$ cat config.mk
export PLATFORM = ihp-sg13g2
export DESIGN_NAME = fetch_stage
export DESIGN_NICKNAME = d
export VERILOG_FILES = /design/src/rtl/fetch_stage.sv
export SDC_FILE = /design/constraint.sdc
export NUM_CORES = 1
export LEC_CHECK = 0
export ABC_AREA = 1
export CAP_MARGIN = 20
export CORE_UTILIZATION = 45
export CTS_CLUSTER_SIZE = 5
export DETAILED_ROUTE_END_ITERATION = 6
export DONT_BUFFER_PORTS = 1
export PLACE_DENSITY = 0.7
export SKIP_LAST_GASP = 1
export SYNTH_ARGS = -nofsm -noshare
export SYNTH_HDL_FRONTEND = slang
export SYNTH_SLANG_ARGS = --single-unit
export TNS_END_PERCENT = 30
$ cat constraint.sdc
create_clock -name CLK -period 2.6 [get_ports CLK]
set_input_delay 0.52 -clock CLK [delete_from_list [all_inputs] [get_ports CLK]]
set_output_delay 0.52 -clock CLK [all_outputs]
set_load 0.05 [all_outputs]
$ cat src/rtl/fetch_stage.sv
// rtl/fetch_stage.sv - instruction fetch stage with decode-side buffer; IFETCH_SKID_EN selects a 2-entry buffer
module fetch_stage (
    input  logic        CLK,
    input  logic        nRST,
    input  logic [31:0] pcaddr,
    input  logic [31:0] nxt_pc,
    output logic        PC_EN,
    output logic        imemREN,
    output logic [31:0] imemaddr,
    input  logic        ihit,
    input  logic [31:0] imemload,
    input  logic        flush,
    input  logic        halt,
    input  logic        id_stall,
    output logic        valid_out,
    output logic [31:0] instr_out,
    output logic [31:0] pc_out,
    output logic [31:0] npc_out
);

`ifdef IFETCH_SKID_EN
    localparam logic [1:0] DEPTH = 2'd2;
`else
    localparam logic [1:0] DEPTH = 2'd1;
`endif

    typedef enum logic [1:0] {
        IDLE   = 2'd0,
        REQ    = 2'd1,
        DRAIN  = 2'd2,
        HALTED = 2'd3
    } state_t;

    state_t      state;
    state_t      state_nxt;
    logic [1:0]  count;
    logic [1:0]  count_nxt;
    logic [31:0] drain_addr;
    logic        pop;
    logic        free;
    logic        push;
    logic        kill;

`ifdef IFETCH_SKID_EN
    logic [31:0] e1_instr;
    logic [31:0] e1_pc;
    logic [31:0] e1_npc;
`endif

    assign valid_out = (count != 2'd0);
    assign pop       = valid_out && !id_stall;
    assign free      = (count - {1'b0, pop}) < DEPTH;
    // Once halted the stage no longer reacts to redirects.
    assign kill      = flush && (state != HALTED);

    always_ff @(posedge CLK or negedge nRST) begin
        if (!nRST) begin
            state <= IDLE;
        end else begin
            state <= state_nxt;
        end
    end

    // A returned word is only consumed when a slot is free; otherwise the
    // request stays asserted at the same address and is re-read.
    always_comb begin
        imemREN  = 1'b0;
        imemaddr = 32'd0;
        PC_EN    = 1'b0;
        push     = 1'b0;
        case (state)
            IDLE: begin
                PC_EN = flush;
            end
            REQ: begin
                imemREN  = 1'b1;
                imemaddr = pcaddr;
                push     = ihit && !flush && free;
                PC_EN    = flush || push;
            end
            DRAIN: begin
                imemREN  = 1'b1;
                imemaddr = drain_addr;
                PC_EN    = flush;
            end
            default: begin
            end
        endcase
    end

    always_comb begin
        if (kill) begin
            count_nxt = 2'd0;
        end else begin
            count_nxt = count + {1'b0, push} - {1'b0, pop};
        end
    end

    always_comb begin
        state_nxt = state;
        case (state)
            IDLE: begin
                if (flush) begin
                    state_nxt = IDLE;
                end else if (halt) begin
                    state_nxt = HALTED;
                end else if (free) begin
                    state_nxt = REQ;
                end
            end
            REQ: begin
                if (ihit && flush) begin
                    state_nxt = IDLE;
                end else if (flush) begin
                    state_nxt = DRAIN;
                end else if (push) begin
                    if (halt) begin
                        state_nxt = HALTED;
                    end else if ((count_nxt < DEPTH) || !id_stall) begin
                        state_nxt = REQ;
                    end else begin
                        state_nxt = IDLE;
                    end
                end
            end
            DRAIN: begin
                if (ihit) begin
                    state_nxt = IDLE;
                end
            end
            default: begin
                state_nxt = HALTED;
            end
        endcase
    end

    always_ff @(posedge CLK or negedge nRST) begin
        if (!nRST) begin
            count      <= 2'd0;
            drain_addr <= 32'd0;
        end else begin
            count <= count_nxt;
            if (state == REQ && flush && !ihit) begin
                drain_addr <= pcaddr;
            end
        end
    end

    always_ff @(posedge CLK or negedge nRST) begin
        if (!nRST) begin
            instr_out <= 32'd0;
            pc_out    <= 32'd0;
            npc_out   <= 32'd0;
`ifdef IFETCH_SKID_EN
            e1_instr  <= 32'd0;
            e1_pc     <= 32'd0;
            e1_npc    <= 32'd0;
`endif
        end else if (!kill) begin
`ifdef IFETCH_SKID_EN
            // The head takes the new word only when it would otherwise be empty.
            if (push && (count == 2'd0 || (pop && count == 2'd1))) begin
                instr_out <= imemload;
                pc_out    <= pcaddr;
                npc_out   <= nxt_pc;
            end else if (pop) begin
                instr_out <= e1_instr;
                pc_out    <= e1_pc;
                npc_out   <= e1_npc;
            end
            if (push) begin
                e1_instr <= imemload;
                e1_pc    <= pcaddr;
                e1_npc   <= nxt_pc;
            end
`else
            if (push) begin
                instr_out <= imemload;
                pc_out    <= pcaddr;
                npc_out   <= nxt_pc;
            end
`endif
        end
    end

endmodule

$ cat ihp-sg13g2_excerpts/config.mk
# Some lines of ihp-sg13g2/config.mk
# The design's config.mk overrides what is set with ?=.
export DONT_USE_CELLS += \
sg13g2_lgcp_1 \
sg13g2_sighold \
sg13g2_slgcp_1 \
sg13g2_dfrbp_2
export CORE_MARGIN ?= 17.5
export PLACE_DENSITY ?= 0.65
export MIN_ROUTING_LAYER    ?= Metal2
export MAX_ROUTING_LAYER    ?= Metal5
$ cat ihp-sg13g2_excerpts/tech.lef
# Some lines of ihp-sg13g2/lef/sg13g2_tech.lef
LAYER Metal1
  TYPE ROUTING ;
  DIRECTION HORIZONTAL ;
  PITCH 0.42 ;
  WIDTH 0.16 ;
END Metal1
LAYER Metal2
  TYPE ROUTING ;
  DIRECTION VERTICAL ;
  PITCH 0.48 ;
  WIDTH 0.20 ;
END Metal2
LAYER Metal3
  TYPE ROUTING ;
  DIRECTION HORIZONTAL ;
  PITCH 0.42 ;
  WIDTH 0.20 ;
END Metal3
LAYER Metal4
  TYPE ROUTING ;
  DIRECTION VERTICAL ;
  PITCH 0.48 ;
  WIDTH 0.20 ;
END Metal4
LAYER Metal5
  TYPE ROUTING ;
  DIRECTION HORIZONTAL ;
  PITCH 0.42 ;
  WIDTH 0.20 ;
END Metal5
# Some lines of ihp-sg13g2/lef/sg13g2_stdcell.lef
SITE CoreSite
  CLASS CORE ;
  SIZE 0.48 BY 3.78 ;
END CoreSite
$ cat ihp-sg13g2_excerpts/setRC.tcl
# Some lines of ihp-sg13g2/setRC.tcl
# kohm/um and pF/um, for estimates until the routed wires are extracted.
set_layer_rc -layer Metal2 -resistance 2.53519E-03 -capacitance 1.69121E-04
set_layer_rc -layer Metal3 -resistance 1.54329E-03 -capacitance 1.82832E-04
set_layer_rc -layer Metal4 -resistance 6.31424E-04 -capacitance 1.66454E-04
set_layer_rc -layer Metal5 -resistance 6.84051E-04 -capacitance 8.57431E-05
set_wire_rc -signal -resistance 2.07259E-03 -capacitance 1.73072E-04
set_wire_rc -clock -resistance 2.48603E-03 -capacitance 1.44812E-04
$ cat ihp-sg13g2_excerpts/cells.lib
/* An excerpt, not the whole library; the values are those that the flow read. Cells: for some kinds
   of gate, the type with the most total area after synthesis of the first run. It also covers part
   of the worst setup path after synthesis of the first run. Delay tables are given for some arcs of
   that path, cut to the rows and columns near its slews and loads. Other cells, attributes and
   tables are omitted. */
/* ihp-sg13g2/lib/sg13g2_stdcell_typ_1p20V_25C.lib */
library (sg13g2_stdcell_typ_1p20V_25C) {
  delay_model : table_lookup;
  capacitive_load_unit (1,pf);
  leakage_power_unit : "1pW";
  time_unit : "1ns";
  voltage_unit : "1V";
  input_threshold_pct_fall : 50;
  input_threshold_pct_rise : 50;
  nom_temperature : 25;
  nom_voltage : 1.2;
  output_threshold_pct_fall : 50;
  output_threshold_pct_rise : 50;
  slew_lower_threshold_pct_fall : 20;
  slew_lower_threshold_pct_rise : 20;
  slew_upper_threshold_pct_fall : 80;
  slew_upper_threshold_pct_rise : 80;
  operating_conditions (sg13g2_stdcell_typ_1p20V_25C) {
    process : 1;
    temperature : 25;
    voltage : 1.2;
  }
  lu_table_template (TIMING_DELAY_7x7ds1) {
    variable_1 : input_net_transition;
    variable_2 : total_output_net_capacitance;
  }
  cell (sg13g2_buf_16) {
    area : 45.36;
    cell_leakage_power : 1385.39;
    pin (X) {
      direction : "output";
      function : "A";
    }
    pin (A) {
      direction : "input";
      capacitance : 0.0170499;
    }
  }
  cell (sg13g2_dfrbpq_1) {
    area : 48.9888;
    cell_leakage_power : 510.516;
    pin (Q) {
      direction : "output";
      function : "IQ";
    }
    pin (CLK) {
      direction : "input";
      capacitance : 0.00276968;
    }
    pin (D) {
      direction : "input";
      capacitance : 0.00141962;
    }
    pin (RESET_B) {
      direction : "input";
      capacitance : 0.00508666;
    }
    ff (IQ,IQN) {
      clear : "RESET_B'";
      clocked_on : "CLK";
      next_state : "D";
    }
  }
  cell (sg13g2_inv_1) {
    area : 5.4432;
    pin (Y) {
      direction : "output";
      function : "!(A)";
      timing () {
        related_pin : "A";
        timing_sense : negative_unate;
        timing_type : combinational;
        cell_fall (TIMING_DELAY_7x7ds1) {
          index_1 ("0.0186, 0.0966, 0.174");
          index_2 ("0.001, 0.0234");
          values ( \
            "0.0198838, 0.0721482", \
            "0.0396842, 0.11785", \
            "0.0504068, 0.151895" \
          );
        }
      }
    }
    pin (A) {
      direction : "input";
      capacitance : 0.00286745;
    }
  }
  cell (sg13g2_mux2_1) {
    area : 18.144;
    cell_leakage_power : 246.339;
    pin (X) {
      direction : "output";
      function : "(!S*A0)+(S*A1)";
    }
    pin (A0) {
      direction : "input";
      capacitance : 0.00278055;
    }
    pin (A1) {
      direction : "input";
      capacitance : 0.00288461;
    }
    pin (S) {
      direction : "input";
      capacitance : 0.00505031;
    }
  }
  cell (sg13g2_nand2_1) {
    area : 7.2576;
    cell_leakage_power : 81.2456;
    pin (Y) {
      direction : "output";
      function : "!(A*B)";
      timing () {
        related_pin : "B";
        timing_sense : negative_unate;
        timing_type : combinational;
        cell_rise (TIMING_DELAY_7x7ds1) {
          index_1 ("0.0186, 0.0966, 0.174");
          index_2 ("0.001, 0.0234");
          values ( \
            "0.0264791, 0.090237", \
            "0.0522366, 0.133473", \
            "0.0659379, 0.1681" \
          );
        }
      }
    }
    pin (A) {
      direction : "input";
      capacitance : 0.00288593;
    }
    pin (B) {
      direction : "input";
      capacitance : 0.00297812;
    }
  }
  cell (sg13g2_nor2b_1) {
    area : 9.072;
    pin (Y) {
      direction : "output";
      function : "!(A+!B_N)";
      timing () {
        related_pin : "A";
        timing_sense : negative_unate;
        timing_type : combinational;
        cell_rise (TIMING_DELAY_7x7ds1) {
          index_1 ("0.0186, 0.0966");
          index_2 ("0.001, 0.0234");
          values ( \
            "0.035322, 0.168088", \
            "0.0582541, 0.20336" \
          );
        }
      }
    }
    pin (A) {
      direction : "input";
      capacitance : 0.00292348;
    }
    pin (B_N) {
      direction : "input";
      capacitance : 0.00226593;
    }
  }
  cell (sg13g2_o21ai_1) {
    area : 9.072;
    cell_leakage_power : 126.64;
    pin (Y) {
      direction : "output";
      function : "!((A1+A2)*B1)";
      timing () {
        related_pin : "A2";
        timing_sense : negative_unate;
        timing_type : combinational;
        cell_rise (TIMING_DELAY_7x7ds1) {
          index_1 ("0.0186, 0.0966, 0.174");
          index_2 ("0.0234, 0.039, 0.0648");
          values ( \
            "0.216364, 0.323736, 0.501108", \
            "0.251992, 0.359716, 0.537206", \
            "0.286795, 0.394957, 0.572486" \
          );
        }
      }
    }
    pin (A1) {
      direction : "input";
      capacitance : 0.00337155;
    }
    pin (A2) {
      direction : "input";
      capacitance : 0.0033406;
    }
    pin (B1) {
      direction : "input";
      capacitance : 0.00320963;
    }
  }
}
### Use of the excerpt's cells after synthesis of the first run

Instances and area
* dfrbpq_1: count 132, area 6466.5 um^2
* mux2_1: count 64, area 1161.2 um^2
* o21ai_1: count 98, area 889.1 um^2
* nand2_1: count 110, area 798.3 um^2
* buf_16: count 6, area 272.2 um^2
* inv_1: count 38, area 206.8 um^2
* nor2b_1: count 2, area 18.1 um^2
* other types (14): count 41, area 422.8 um^2
* total: count 491, area 10235.0 um^2

### Cell delays on the worst setup path before layout of the first run

OpenSTA, ideal clock, no wires.

* path type: input -> output
* arrival at the input port: 0.5200 ns

Arcs
* nand2_1: pins B->Y, transitions fall->rise, slew at the input 0.0000 ns, fanout 2, load capacitance 0.0058 pF, cell delay 0.0332 ns
* nand2_1: pins A->Y, transitions rise->fall, slew at the input 0.0368 ns, fanout 2, load capacitance 0.0057 pF, cell delay 0.0562 ns
* nor2b_1: pins A->Y, transitions fall->rise, slew at the input 0.0476 ns, fanout 2, load capacitance 0.0086 pF, cell delay 0.0905 ns
* inv_1: pins A->Y, transitions rise->fall, slew at the input 0.0931 ns, fanout 2, load capacitance 0.0060 pF, cell delay 0.0560 ns
* o21ai_1: pins A2->Y, transitions fall->rise, slew at the input 0.0387 ns, fanout 1, load capacitance 0.0500 pF, cell delay 0.4086 ns

* data arrival time: 1.1645 ns
* required time: 2.0800 ns
* setup slack: 0.9155 ns

==> results by stage, run 1 <==
Run status:
- The run finished, with violations left.
- The checks that failed: fanout limit.

Clock network:
- The maximum buffer depth of the clock tree is 3.
- The clock-pin slew on the worst setup and hold paths is ~0.03 ns.
- The cell sitting at the root of the clock tree is a buf_8.
- The total of cells resized after clock tree synthesis is 0.
- The count of clock tree sinks is 132.
- The CTS tree is done.
- The number of H-tree branching levels is 5.
- Buffers inserted to repair hold after CTS numbered 0.
- The CTS buffer count is 49.
- The insertion delay of the later-clocked pin in the worst-skew pair is 0.37 ns.
- The number of buffers inserted to repair setup after CTS is 0.

Job:
- Across the run, the number of max-cap violations was 0.

Hold path:
- The kind of path behind the tightest hold check is in -> async.

Pwr:
- Internal power comes to 6.43 mW.
- The proportion of total power due to net switching is 34.1%.
- Per report_power, the clock group accounts for 26.3% of the total.
- The peak ir drop on the vdd network is ~0.014 V.
- The power spent charging and discharging nets is about 3.3 mW.
- After layout, the design draws a total of around 9.8 mW.
- The analysis attributes to cell leakage a power of roughly 760 nW.
- For this design the ratio of total power to cell area is 842 nW/um2.
- Sequential cells burn between 50% and 60% of the power.
- The portion of total power attributed to combinational logic is 15.4%.

Place:
- At the end of routability-driven placement, the weighted congestion stood at 0.576.
- The total placed instance area is 10,100 um2.
- Input and output buffers added on the ports amount to 0.
- In this run, placement finished with an instance count of 507.
- The wire-length estimate of the detail-placed layout is 16,100 um.
- The worst slack at placement is between 0.7 and 0.8 ns.

Timing:
- The minimum clock period after layout is between 2 and 2.5 ns.
- Static timing analysis puts the maximum clock frequency at 0.466 GHz.
- Setup repair after global routing left no endpoint under its margin.
- The number of setup violations in the final report is 0.
- The number of max-fanout violations in the final report came to 1.
- The measured slew at the worst slew-check pin is 0.619 ns.
- The portion of the clock cycle consumed by the worst path in the final layout is 82.6%.
- The worst pin sits at a relative slew slack of between 70% and 80%.
- Summed over all failing endpoints, the final setup total negative slack is 0 ns.
- The total count of max-transition violations in the final report is 0.
- In the post-route analysis, the smallest setup slack over all paths is about 0.45 ns.
- The setup skew after layout is approximately 0.009 ns.
- The final hold violation count came to 0.
- The final hold slack is 0.268 ns.

Detailed routing:
- For this run, design rule violations remaining after detail routing come to 0.
- For this run, the detailed router's first-pass iteration total came to 4.
- The wire length after detailed routing is 21,100 um.
- The first routing iteration left 161 violations.
- After detailed routing, the average wire length per cell comes to 37.6 um.
- Once detail routing completed, the nets flagged for antenna violations numbered 0.
- The number of vias per cell is 6.69.
- The routed layout has roughly 3,700 vias.

Floorplanning:
- The starting utilization of the core area is between 40 and 50%.
- The floorplan core area is 22,100 um2.
- For this design the top-level I/O count stands at approximately 230.
- The placement row count is 39.
- The well tap count is 0.
- The overall die area is 34,500 um2.
- The die is 186 um wide.
- The floorplan step set the die height to 186 um.

GRT:
- The total global routing track utilization is 7.93%.
- In this run the most used layer during global routing was Metal2.
- For this run, global-route usage on Metal3 was measured as roughly an eighth.
- The number of antenna violations at the first check in global routing is 0.
- The first global-routing pass estimated 30,100 um of wire.
- The final global-route overflow total is 0.
- The global-route track usage on Metal2 is between 20% and 30%.
- The via count of the first global-routing pass is 3,864.
- The largest net degree at the start of global routing is between 100 and 150.
- For this run, global-route usage on Metal4 was measured as 0.0911%.

Logic synthesis:
- Synthesis inferred 132 register bits.
- The post-synthesis cell type count is 21.
- The number of nets handed over by synthesis was 593.
- The number of instances in the synthesized netlist is between 400 and 500.
- The mean post-synth cell area is ~21 um2.
- The cell area after synthesis is between 10,000 and 15,000 um2.
- The synthesized design spends more area on one cell type than any other, namely dfrbpq_1.
- The share of the synthesized area in the top cell type is between 60% and 70%.
- By area the synthesized netlist is led by dfrbpq_1, mux2_1, o21ai_1.
- After synthesis, flip-flops and latches occupy between 60% and 70% of the total area.
- For this run, the number of Yosys warnings is 1.

Setup path:
- The cell with the most instances on the worst path is buf_1.
- The most critical setup path has its startpoint at state[0].
- The setup path with the least slack is of type reg -> out.
- The signal arrival time at the worst endpoint is 1.63 ns.
- The start of the worst register-to-register path is state[1].
- The largest stage delay on the critical path is 0.48 ns.
- The data required time of the critical path is 2.08 ns.
- The critical path's slowest cell is o21ai_1.
- The number of cells on the worst reg-to-reg path is 10.
- Traced cell by cell, the critical path runs through nand2_1, buf_1, buf_1, o21ai_1.
- The highest net fanout along the worst path is 7.
- The sort of element at the start of the critical path is a register.
- The capturing element type of the critical path is a primary output.

Layout:
- The area added between synthesis and finish is 13.1%.
- The combined area of the multi-input logic cells is 3030 um2.
- The post-layout utilization of the core is 52.3%.
- The number of inserted diodes is 0.
- The layout has 1,151 filler cells.
- The finished cells cover 11,600 um2.
- Once layout is complete, the cells apart from fillers number 560.
- Across the whole layout, storage elements account for between 6000 and 7000 um2.
- The post-route netlist has around 10% of its cells at a drive strength greater than 1.
- In the final design database the tool counted 660 nets.
## state kept, by name, summed over array words and instances (netlist names)
name	flops
drain_addr	32
state	2
pc_out	32
instr_out	32
count	2
npc_out	32
## cell usage in the layout (no fill, tap or decap), types with 3 or more instances in the layout
master	count
dfrbpq_1	132
nand2_1	110
o21ai_1	98
mux2_1	64
inv_1	42
buf_1	41
buf_8	33
buf_16	16
nor2_1	4
nand2b_1	3
buf_2	3
## worst max-delay path: cells and delay by family, from the launching register on
family          cells  cell delay (ns)
compound gates      1             0.48
simple gates        1             0.20
buf+inv             2             0.35
flops               1             0.23
## kinds of logic after synthesis
logic type | Yosys count | share of synthesized area [%]
DFF | 132 | 63.2
and+or+nand+nor | 126 | 9.25
muxes | 64 | 11.3
buffers and inverters | 68 | 7.22
AOI/OAI and AO/OA | 101 | 9.01
## layer usage
layer,wire length (um),vias to the layer above
Metal5,0,-
Metal4,322,0
Metal3,8690,60
Metal2,12000,1819
Metal1,-,1866
## final cells by class
type / count / share of cell area (%)
Sequential cell: 132 / 55.8
Multi-Input combinational cell: 291 / 26.2
Clock buffer: 49 / 13.0
Timing Repair Buffer: 45 / 2.93
Inverter: 39 / 1.88
Clock inverter: 4 / 0.188
## synth_stat cells, drive strengths merged
cell / count
mux2: 64
dfrbpq: 132
nand3b: 2
o21ai: 98
nand3: 1
nand2b: 3
nand2: 111
nor2: 5
nor2b: 2
a221oi: 1
buf: 29
nor3: 2
inv: 39
a21oi: 2
## path summary, 6_finish.rpt
check / end / slack, ns
setup / recovery: imemaddr[24] / 0.45
min in group CLK: instr_out[17] / 0.28
max in group asynchronous: npc_out[3] / 2.23
setup reg to reg: instr_out[22] / 0.88
hold / removal: pc_out[18] / 0.27
hold reg to reg: drain_addr[10] / 0.29
## power by group through the flow
stage               combinational [mW]  sequential (mW)  clock [mW]
floorplan                         1.32             5.51           0
global placement                  1.45             5.72           0
detailed placement                1.51             5.73           0
CTS                               1.51             5.73        2.58
global route                      1.63             5.78        2.68
finish                            1.50             5.70        2.56
No activity file was read; power rests on OpenSTA's default activity.
==> run 2, diff against run 1 <==
- PLACE_DENSITY: 0.7 -> 0.72
- clock period: 2.6 -> 1.8 ns (I/O delays scaled with it)
==> results by stage, run 2 (synthesis gave the netlist of run 1 again) <==
Detailed routing:
- The count of unresolved DRC violations after routing is 0 (unchanged).
- The number of vias per cell was 6.27 (-6.2%).
- The sum of Metal3 wire segment lengths after detailed routing is 8920 um (+2.6%).
- The number of nets with antenna violations after routing is 0 (unchanged).
- The Metal4 wirelength from detailed routing is 88 um (-73%).
- The number of iterations in the first detailed-routing pass is 4 (unchanged).
- The sum of routed wire segments on Metal2 is 11,100 um (-7.5%).
- The wire length after detailed routing is 20,100 um (-4.4%).
- The total number of vias is 3,714 (-0.83%).
- The count of routing violations after the opening detailed-route iteration came to 206 (+28%).
- The routed length per placed instance came to 34.0 um (-9.5%).

GRT:
- The largest net degree at the start of global routing is 133 (unchanged).
- The final global-route overflow total was 0 (unchanged).
- The wire length of the first global-routing pass came to 30,000 um (-0.38%).
- The routing usage on Metal4 is 0.0521% (-0.039 points).
- The via count of the first global-routing pass is 3,960 (+2.5%).
- The global-route layer with the greatest usage is Metal2.
- The Metal3 demand-to-capacity share in global routing is 12.3% (+0.33 points).
- The total global routing track utilization is 7.78% (-0.15 points).
- The number of antenna violations at the first check in global routing came to 0 (unchanged).
- The global-route track usage on Metal2 is 19.4% (-1.1 points).

Layout:
- The library cell used most frequently in the layout, excluding fill and tap cells, is dfrbpq_1.
- The number of nets in the final layout is 692 (+4.8%).
- The number of inserted diodes is 0 (unchanged).
- In the layout the commonest cells are dfrbpq_1, nand2_1, o21ai_1.
- The fill cell instance count of the final layout is 1,143 (-0.70%).
- The fraction of layout cells with a size suffix above 1 was 12.5% (+2.5 points).
- The area of all placed cells without fillers came to 11,900 um2 (+2.5%).
- The area added between synthesis and finish is 16.0%.
- The number of standard cells in the final layout excluding fillers was 592 (+5.7%).

Clock network:
- TritonCTS built the clock tree.
- The CTS buffer count is 49 (unchanged).
- The number of buffers inserted to repair setup after CTS is 0 (unchanged).
- The buffer cell driving the clock tree root is buf_8.
- The cts-stage hold buffer count is 0 (unchanged).
- The clock-pin slew on the worst setup and hold paths is 0.02 ns (about the same).
- The insertion delay of the later-clocked pin in the worst-skew pair is 0.37 ns (about the same).
- The count of clock tree sinks is 132 (unchanged).
- The maximum buffer depth of the clock tree is 3 (unchanged).
- The number of H-tree branching levels came to 5 (unchanged).

Floorplanning:
- The placement row count is 39 (unchanged).
- The overall die area is 34,500 um2 (unchanged).
- The number of ports placed on the die boundary is 233 (unchanged).
- The well tap count is 0 (unchanged).
- The vertical extent of the die is 186 um (unchanged).
- The horizontal die dimension is 186 um (unchanged).
- The floorplan core area is 22,100 um2 (unchanged).
- The starting utilization of the core area was 46.2% (unchanged).

Timing:
- The minimum clock period after layout is 1.69 ns.
- The number of max-fanout violations in the final report was 1 (unchanged).
- The total count of max-transition violations in the final report is 0 (unchanged).
- The number of setup violations in the final report is 0 (unchanged).
- After layout, the worst path uses 93.7% of the clock period.
- The measured slew at the worst slew-check pin came to 0.301 ns (-0.318 ns).
- Setup repair after global routing left no endpoint under its margin.
- The setup skew after layout is 0.0163 ns (+0.00746 ns).
- The post-layout worst setup margin is 0.114 ns (-0.339 ns).
- The final total negative setup slack is 0 ns (unchanged).
- The normalized max-slew margin is 88.0% (+13 points).
- The peak clock frequency supported by timing is around 0.6 GHz.
- The final hold violation count is 0 (unchanged).

Setup path:
- The data required time of the critical path came to 1.44 ns (-0.64 ns).
- The highest net fanout along the worst path was 8 (+1).
- The sort of element at the start of the critical path is a register.
- The capturing element type of the critical path is a primary output.
- The signal arrival time at the worst endpoint is 1.33 ns (-0.30 ns).
- The type of the setup path with the least slack is reg -> out.

Place:
- The total placed instance area is 10,300 um2 (+2.8%).
- The post-detailed-placement half-perimeter wirelength was 15,600 um (-3.3%).
- The number of placed instances, taps included is 539 (+6.3%).
- The worst slack at placement is 0.306 ns (-0.480 ns).
- The count of port buffers added during placement came to 0 (unchanged).
- The placer's final routability congestion estimate is 0.543 (-5.7%).

Hold path:
- The kind of path behind the tightest hold check is in -> async.

Run status:
- The checks that failed: fanout limit.
- The flow ran to the end, but the final reports show violations.

Pwr:
- The cell leakage power came to 741 nW (-2.2%).
- The peak ir drop on the vdd network is 0.0322 V (+130%).
- The ratio of total power to cell area came to 1200 nW/um2 (+42%).

Job:
- The reported max-cap violation count came to 0 (unchanged).
run 2: final timing paths:
check / depth (start not counted) / slack (ns) / startpoint / to
worst max register to register: 7 / 0.43 / state[0] / instr_out[28]
max in group asynchronous: 0 / 1.64 / nRST / drain_addr[7]
worst min register to register: 2 / 0.29 / drain_addr[18] / drain_addr[18]
min in group CLK: 1 / 0.12 / imemload[30] / instr_out[30]
worst min-delay path: 0 / 0.1 / nRST / npc_out[28]
worst max-delay path: 4 / 0.11 / state[0] / imemaddr[24]
run 2: worst max-delay path, cell delays in order (launching register included):
cell      delay [ns]
dfrbpq_1        0.25
nand2_2         0.15
buf_1           0.19
o21ai_1         0.14
buf_1           0.24
run 2: final cells by class:
| cell class | instances | area [um2] | share of cell area, % |
|---|---|---|---|
| clock inverters | 4 | 21.8 | 0.183 |
| clock buffers | 49 | 1500 | 12.7 |
| inverters | 39 | 218 | 1.83 |
| multi-input cells | 291 | 3040 | 25.6 |
| repair buffers | 77 | 621 | 5.23 |
| flip-flops and latches | 132 | 6470 | 54.5 |
run 2: repair_timing:
item                                    in CTS  in global routing
resized for setup                            2                  1
endpoints found under the hold margin        0                  0
endpoints found under the setup margin       8                 14
run 2: per-stage QoR:
stage          hold WS [ns]  util (%)  power (mW)
6_report             0.0966      53.6        14.2
5_1_grt              0.0639      53.6        14.7
4_1_cts              0.0977      53.6        14.3
3_5_place_dp          0.282      46.7        10.6
3_3_place_gp          0.279      46.7        10.5
2_1_floorplan         0.268         -        9.86
run 2: power breakdown:
part | total, mW | switching, mW | internal, mW
sequential | 8.20 | 2.31 | 5.89
clock | 3.67 | 1.04 | 2.64
combinational | 2.33 | 1.43 | 0.902
total | 14.2 | 4.78 | 9.43
run 2: routing by layer:
layer   share of wire, %  up-vias
Metal4              0.44        0
Metal5                 0        -
Metal2                55     1756
Metal1                 -     1938
Metal3                44       20
==> run 3, diff against run 2 <==
- CTS_BUF_LIST: unset -> sg13g2_buf_8
==> results by stage, run 3 (synthesis gave the netlist of run 1 again) <==
Run status:
- The run finished, with violations left.
- The final reports fail on fanout limit.

Timing:
- The normalized max-slew margin was 88.0% (unchanged).
- The number of max-fanout violations in the final report was 1 (unchanged).
- The peak clock frequency supported by timing is 0.608 GHz (+2.5%).
- Setup repair after global routing left no endpoint under its margin.
- The number of setup violations in the final report is 0 (unchanged).
- The final hold violation count is 0 (unchanged).
- The total count of max-transition violations in the final report is 0 (unchanged).
- The setup skew after layout is 0.00510 ns (-0.0112 ns).
- The minimum clock period after layout came to 1.65 ns (-0.0409 ns).
- The measured slew at the worst slew-check pin is 0.301 ns (+0.000000477 ns).
- The portion of the clock cycle consumed by the worst path in the final layout is 91.4% (-2.3 points).
- The final total negative setup slack came to 0 ns (unchanged).

Floorplanning:
- The floorplan core area is 22,100 um2 (unchanged).
- The number of ports placed on the die boundary came to 233 (unchanged).
- The placement row count came to 39 (unchanged).
- The well tap count came to 0 (unchanged).
- The vertical extent of the die is 186 um (unchanged).
- The starting utilization of the core area is 46.2% (unchanged).
- The horizontal die dimension is 186 um (unchanged).
- The overall die area is 34,500 um2 (unchanged).

GRT:
- The final global-route overflow total is 0 (unchanged).
- The largest net degree at the start of global routing is 133 (unchanged).
- The number of antenna violations at the first check in global routing is 0 (unchanged).
- The total global routing track utilization is 7.81% (+0.029 points).
- The wire length of the first global-routing pass is 29,900 um (about the same).
- The via count of the first global-routing pass is 3,941 (-0.48%).

Clock network:
- The maximum buffer depth of the clock tree is 3 (unchanged).
- The clock-pin slew on the worst setup and hold paths is 0.02 ns (about the same).
- The buffer cell driving the clock tree root is buf_8.
- The CTS buffer count was 49 (unchanged).
- The insertion delay of the later-clocked pin in the worst-skew pair came to 0.30 ns (-0.07 ns).
- The number of H-tree branching levels is 5 (unchanged).
- The count of clock tree sinks is 132 (unchanged).
- The CTS tree is done.
- The cts-stage hold buffer count is 0 (unchanged).

Setup path:
- The slowest stage of the critical path belongs to the cell buf_1.
- The highest net fanout along the worst path is 8 (unchanged).
- On the critical path the largest part of the delay comes from buffers and inverters.
- The sort of element at the start of the critical path is a register.
- The data required time of the critical path is 1.44 ns (about the same).
- The largest stage delay on the critical path was 0.25 ns (about the same).
- The cell with the most instances on the worst path is buf_1.
- The critical path goes through nand2_2, buf_1, o21ai_1, buf_1.
- The type of the setup path with the least slack is reg -> out.
- The signal arrival time at the worst endpoint came to 1.29 ns (-0.04 ns).
- The total buffers and inverters traversed by the critical path is 2 (unchanged).
- The capturing element type of the critical path is a primary output.

Pwr:
- The clock power share is 21.7% (-4.1 points).
- The ratio of total power to cell area is 1170 nW/um2 (-2.4%).
- The peak ir drop on the vdd network came to 0.0298 V (-7.6%).
- The power spent charging and discharging nets is 4.67 mW (-2.2%).
- The cell leakage power was 750 nW (+1.3%).
- The proportion of total power due to net switching is 34.7% (+1.1 points).
- The cell-internal power came to 8.78 mW (-6.8%).
- The part of the power in registers was 61.0% (+3.3 points).
- The power after layout was 13.5 mW (-5.3%).
- The portion of total power attributed to combinational logic is 17.3% (+0.9 points).

Hold path:
- The kind of path behind the tightest hold check is in -> async.

Detailed routing:
- The routed length per placed instance is 34.1 um (+0.11%).
- The sum of routed wire segments on Metal2 was 11,200 um (+0.22%).
- The wire length after detailed routing was 20,200 um (+0.11%).
- The total number of vias came to 3,729 (+0.40%).
- The count of routing violations after the opening detailed-route iteration is 191 (-7.3%).
- The number of iterations in the first detailed-routing pass came to 4 (unchanged).
- The count of unresolved DRC violations after routing is 0 (unchanged).
- The Metal4 wirelength from detailed routing was 98 um (+11%).
- The sum of Metal3 wire segment lengths after detailed routing is 8910 um (-0.15%).
- The top routing layer in use is Metal4.
- The number of nets with antenna violations after routing was 0 (unchanged).
- The number of vias per cell is 6.30 (+0.40%).

Job:
- The reported max-cap violation count is 0 (unchanged).

Layout:
- The library cell used most frequently in the layout, excluding fill and tap cells, is dfrbpq_1.
- The number of nets in the final layout is 692 (unchanged).
- The area added between synthesis and finish is 12.5%.
- The fill cell instance count of the final layout was 1,175 (+2.8%).
- The area of all placed cells without fillers is 11,500 um2 (-3.0%).
- The combined area of the multi-input logic cells is 3040 um2 (unchanged).
- The fraction of layout cells with a size suffix above 1 is 12.3% (-0.17 points).
- The sequential standard cell area is 6470 um2 (unchanged).
- The top cell types in the final layout, fill and taps aside, are dfrbpq_1, nand2_1, o21ai_1.
- The number of inserted diodes is 0 (unchanged).

Place:
- The total placed instance area came to 10,300 um2 (unchanged).
- The count of port buffers added during placement is 0 (unchanged).
- The post-detailed-placement half-perimeter wirelength is 15,600 um (unchanged).
- The placer's final routability congestion estimate was 0.543 (unchanged).
## run 3: worst paths after layout
check / from / endpoint / slack, ns / cells after the start
worst max-delay path: state[0] / imemaddr[27] / 0.15 / 4
worst min-delay path: nRST / npc_out[28] / 0.17 / 0
worst max register to register: state[0] / instr_out[28] / 0.41 / 7
worst min register to register: drain_addr[18] / drain_addr[18] / 0.29 / 2
max in group asynchronous: nRST / pc_out[17] / 1.57 / 0
min in group CLK: imemload[20] / instr_out[20] / 0.19 / 1
## run 3: layout make-up
type                       count  share of cell area [%]
clock buffer                  49                    10.0
sequential                   132                    56.1
inverter                      39                    1.89
clock inverter                 4                   0.189
timing repair buffer          77                    5.37
multi-input combinational    291                    26.4
## run 3: timing repair
action / CTS / global route
endpoints found under the setup margin: 0 / 23
resized for setup: 0 / 2
setup buffers: 0 / 0
## run 3: routing by layer
metal   global-route usage, %  vias to the layer above
Metal4                      0                        0
Metal1                      -                     1937
Metal3                   12.4                       31
Metal5                      0                        -
Metal2                   19.5                     1761
## run 3: worst register-to-register path: stages (launching register included)
cell and delay, ns:
dfrbpq_1 0.24, nand2_2 0.17, nor2_2 0.10, nand2_2 0.12, buf_8 0.12, buf_1 0.14
buf_1 0.21, mux2_1 0.18
## run 3: power groups by stage
stage                     clock (mW)  sequential (mW)  combinational (mW)
after global placement             0             8.25                2.26
after global routing            3.11             8.33                2.55
final                           2.92             8.20                2.33
after detailed placement           0             8.25                2.35
after CTS                       2.96             8.24                2.34
after floorplan                    0             7.96                1.91
## run 3: stage by stage
stage / utilization (%) / worst slack (ns) / hold slack [ns] / instances
after global placement: 46.7 / 0.357 / 0.279 / 539
after global routing: 52.0 / 0.0682 / 0.152 / 592
final: 52.0 / 0.155 / 0.168 / 592
after detailed placement: 46.7 / 0.306 / 0.282 / 539
after CTS: 52.0 / 0.0325 / 0.167 / 592
after floorplan: - / 0.436 / 0.268 / 491
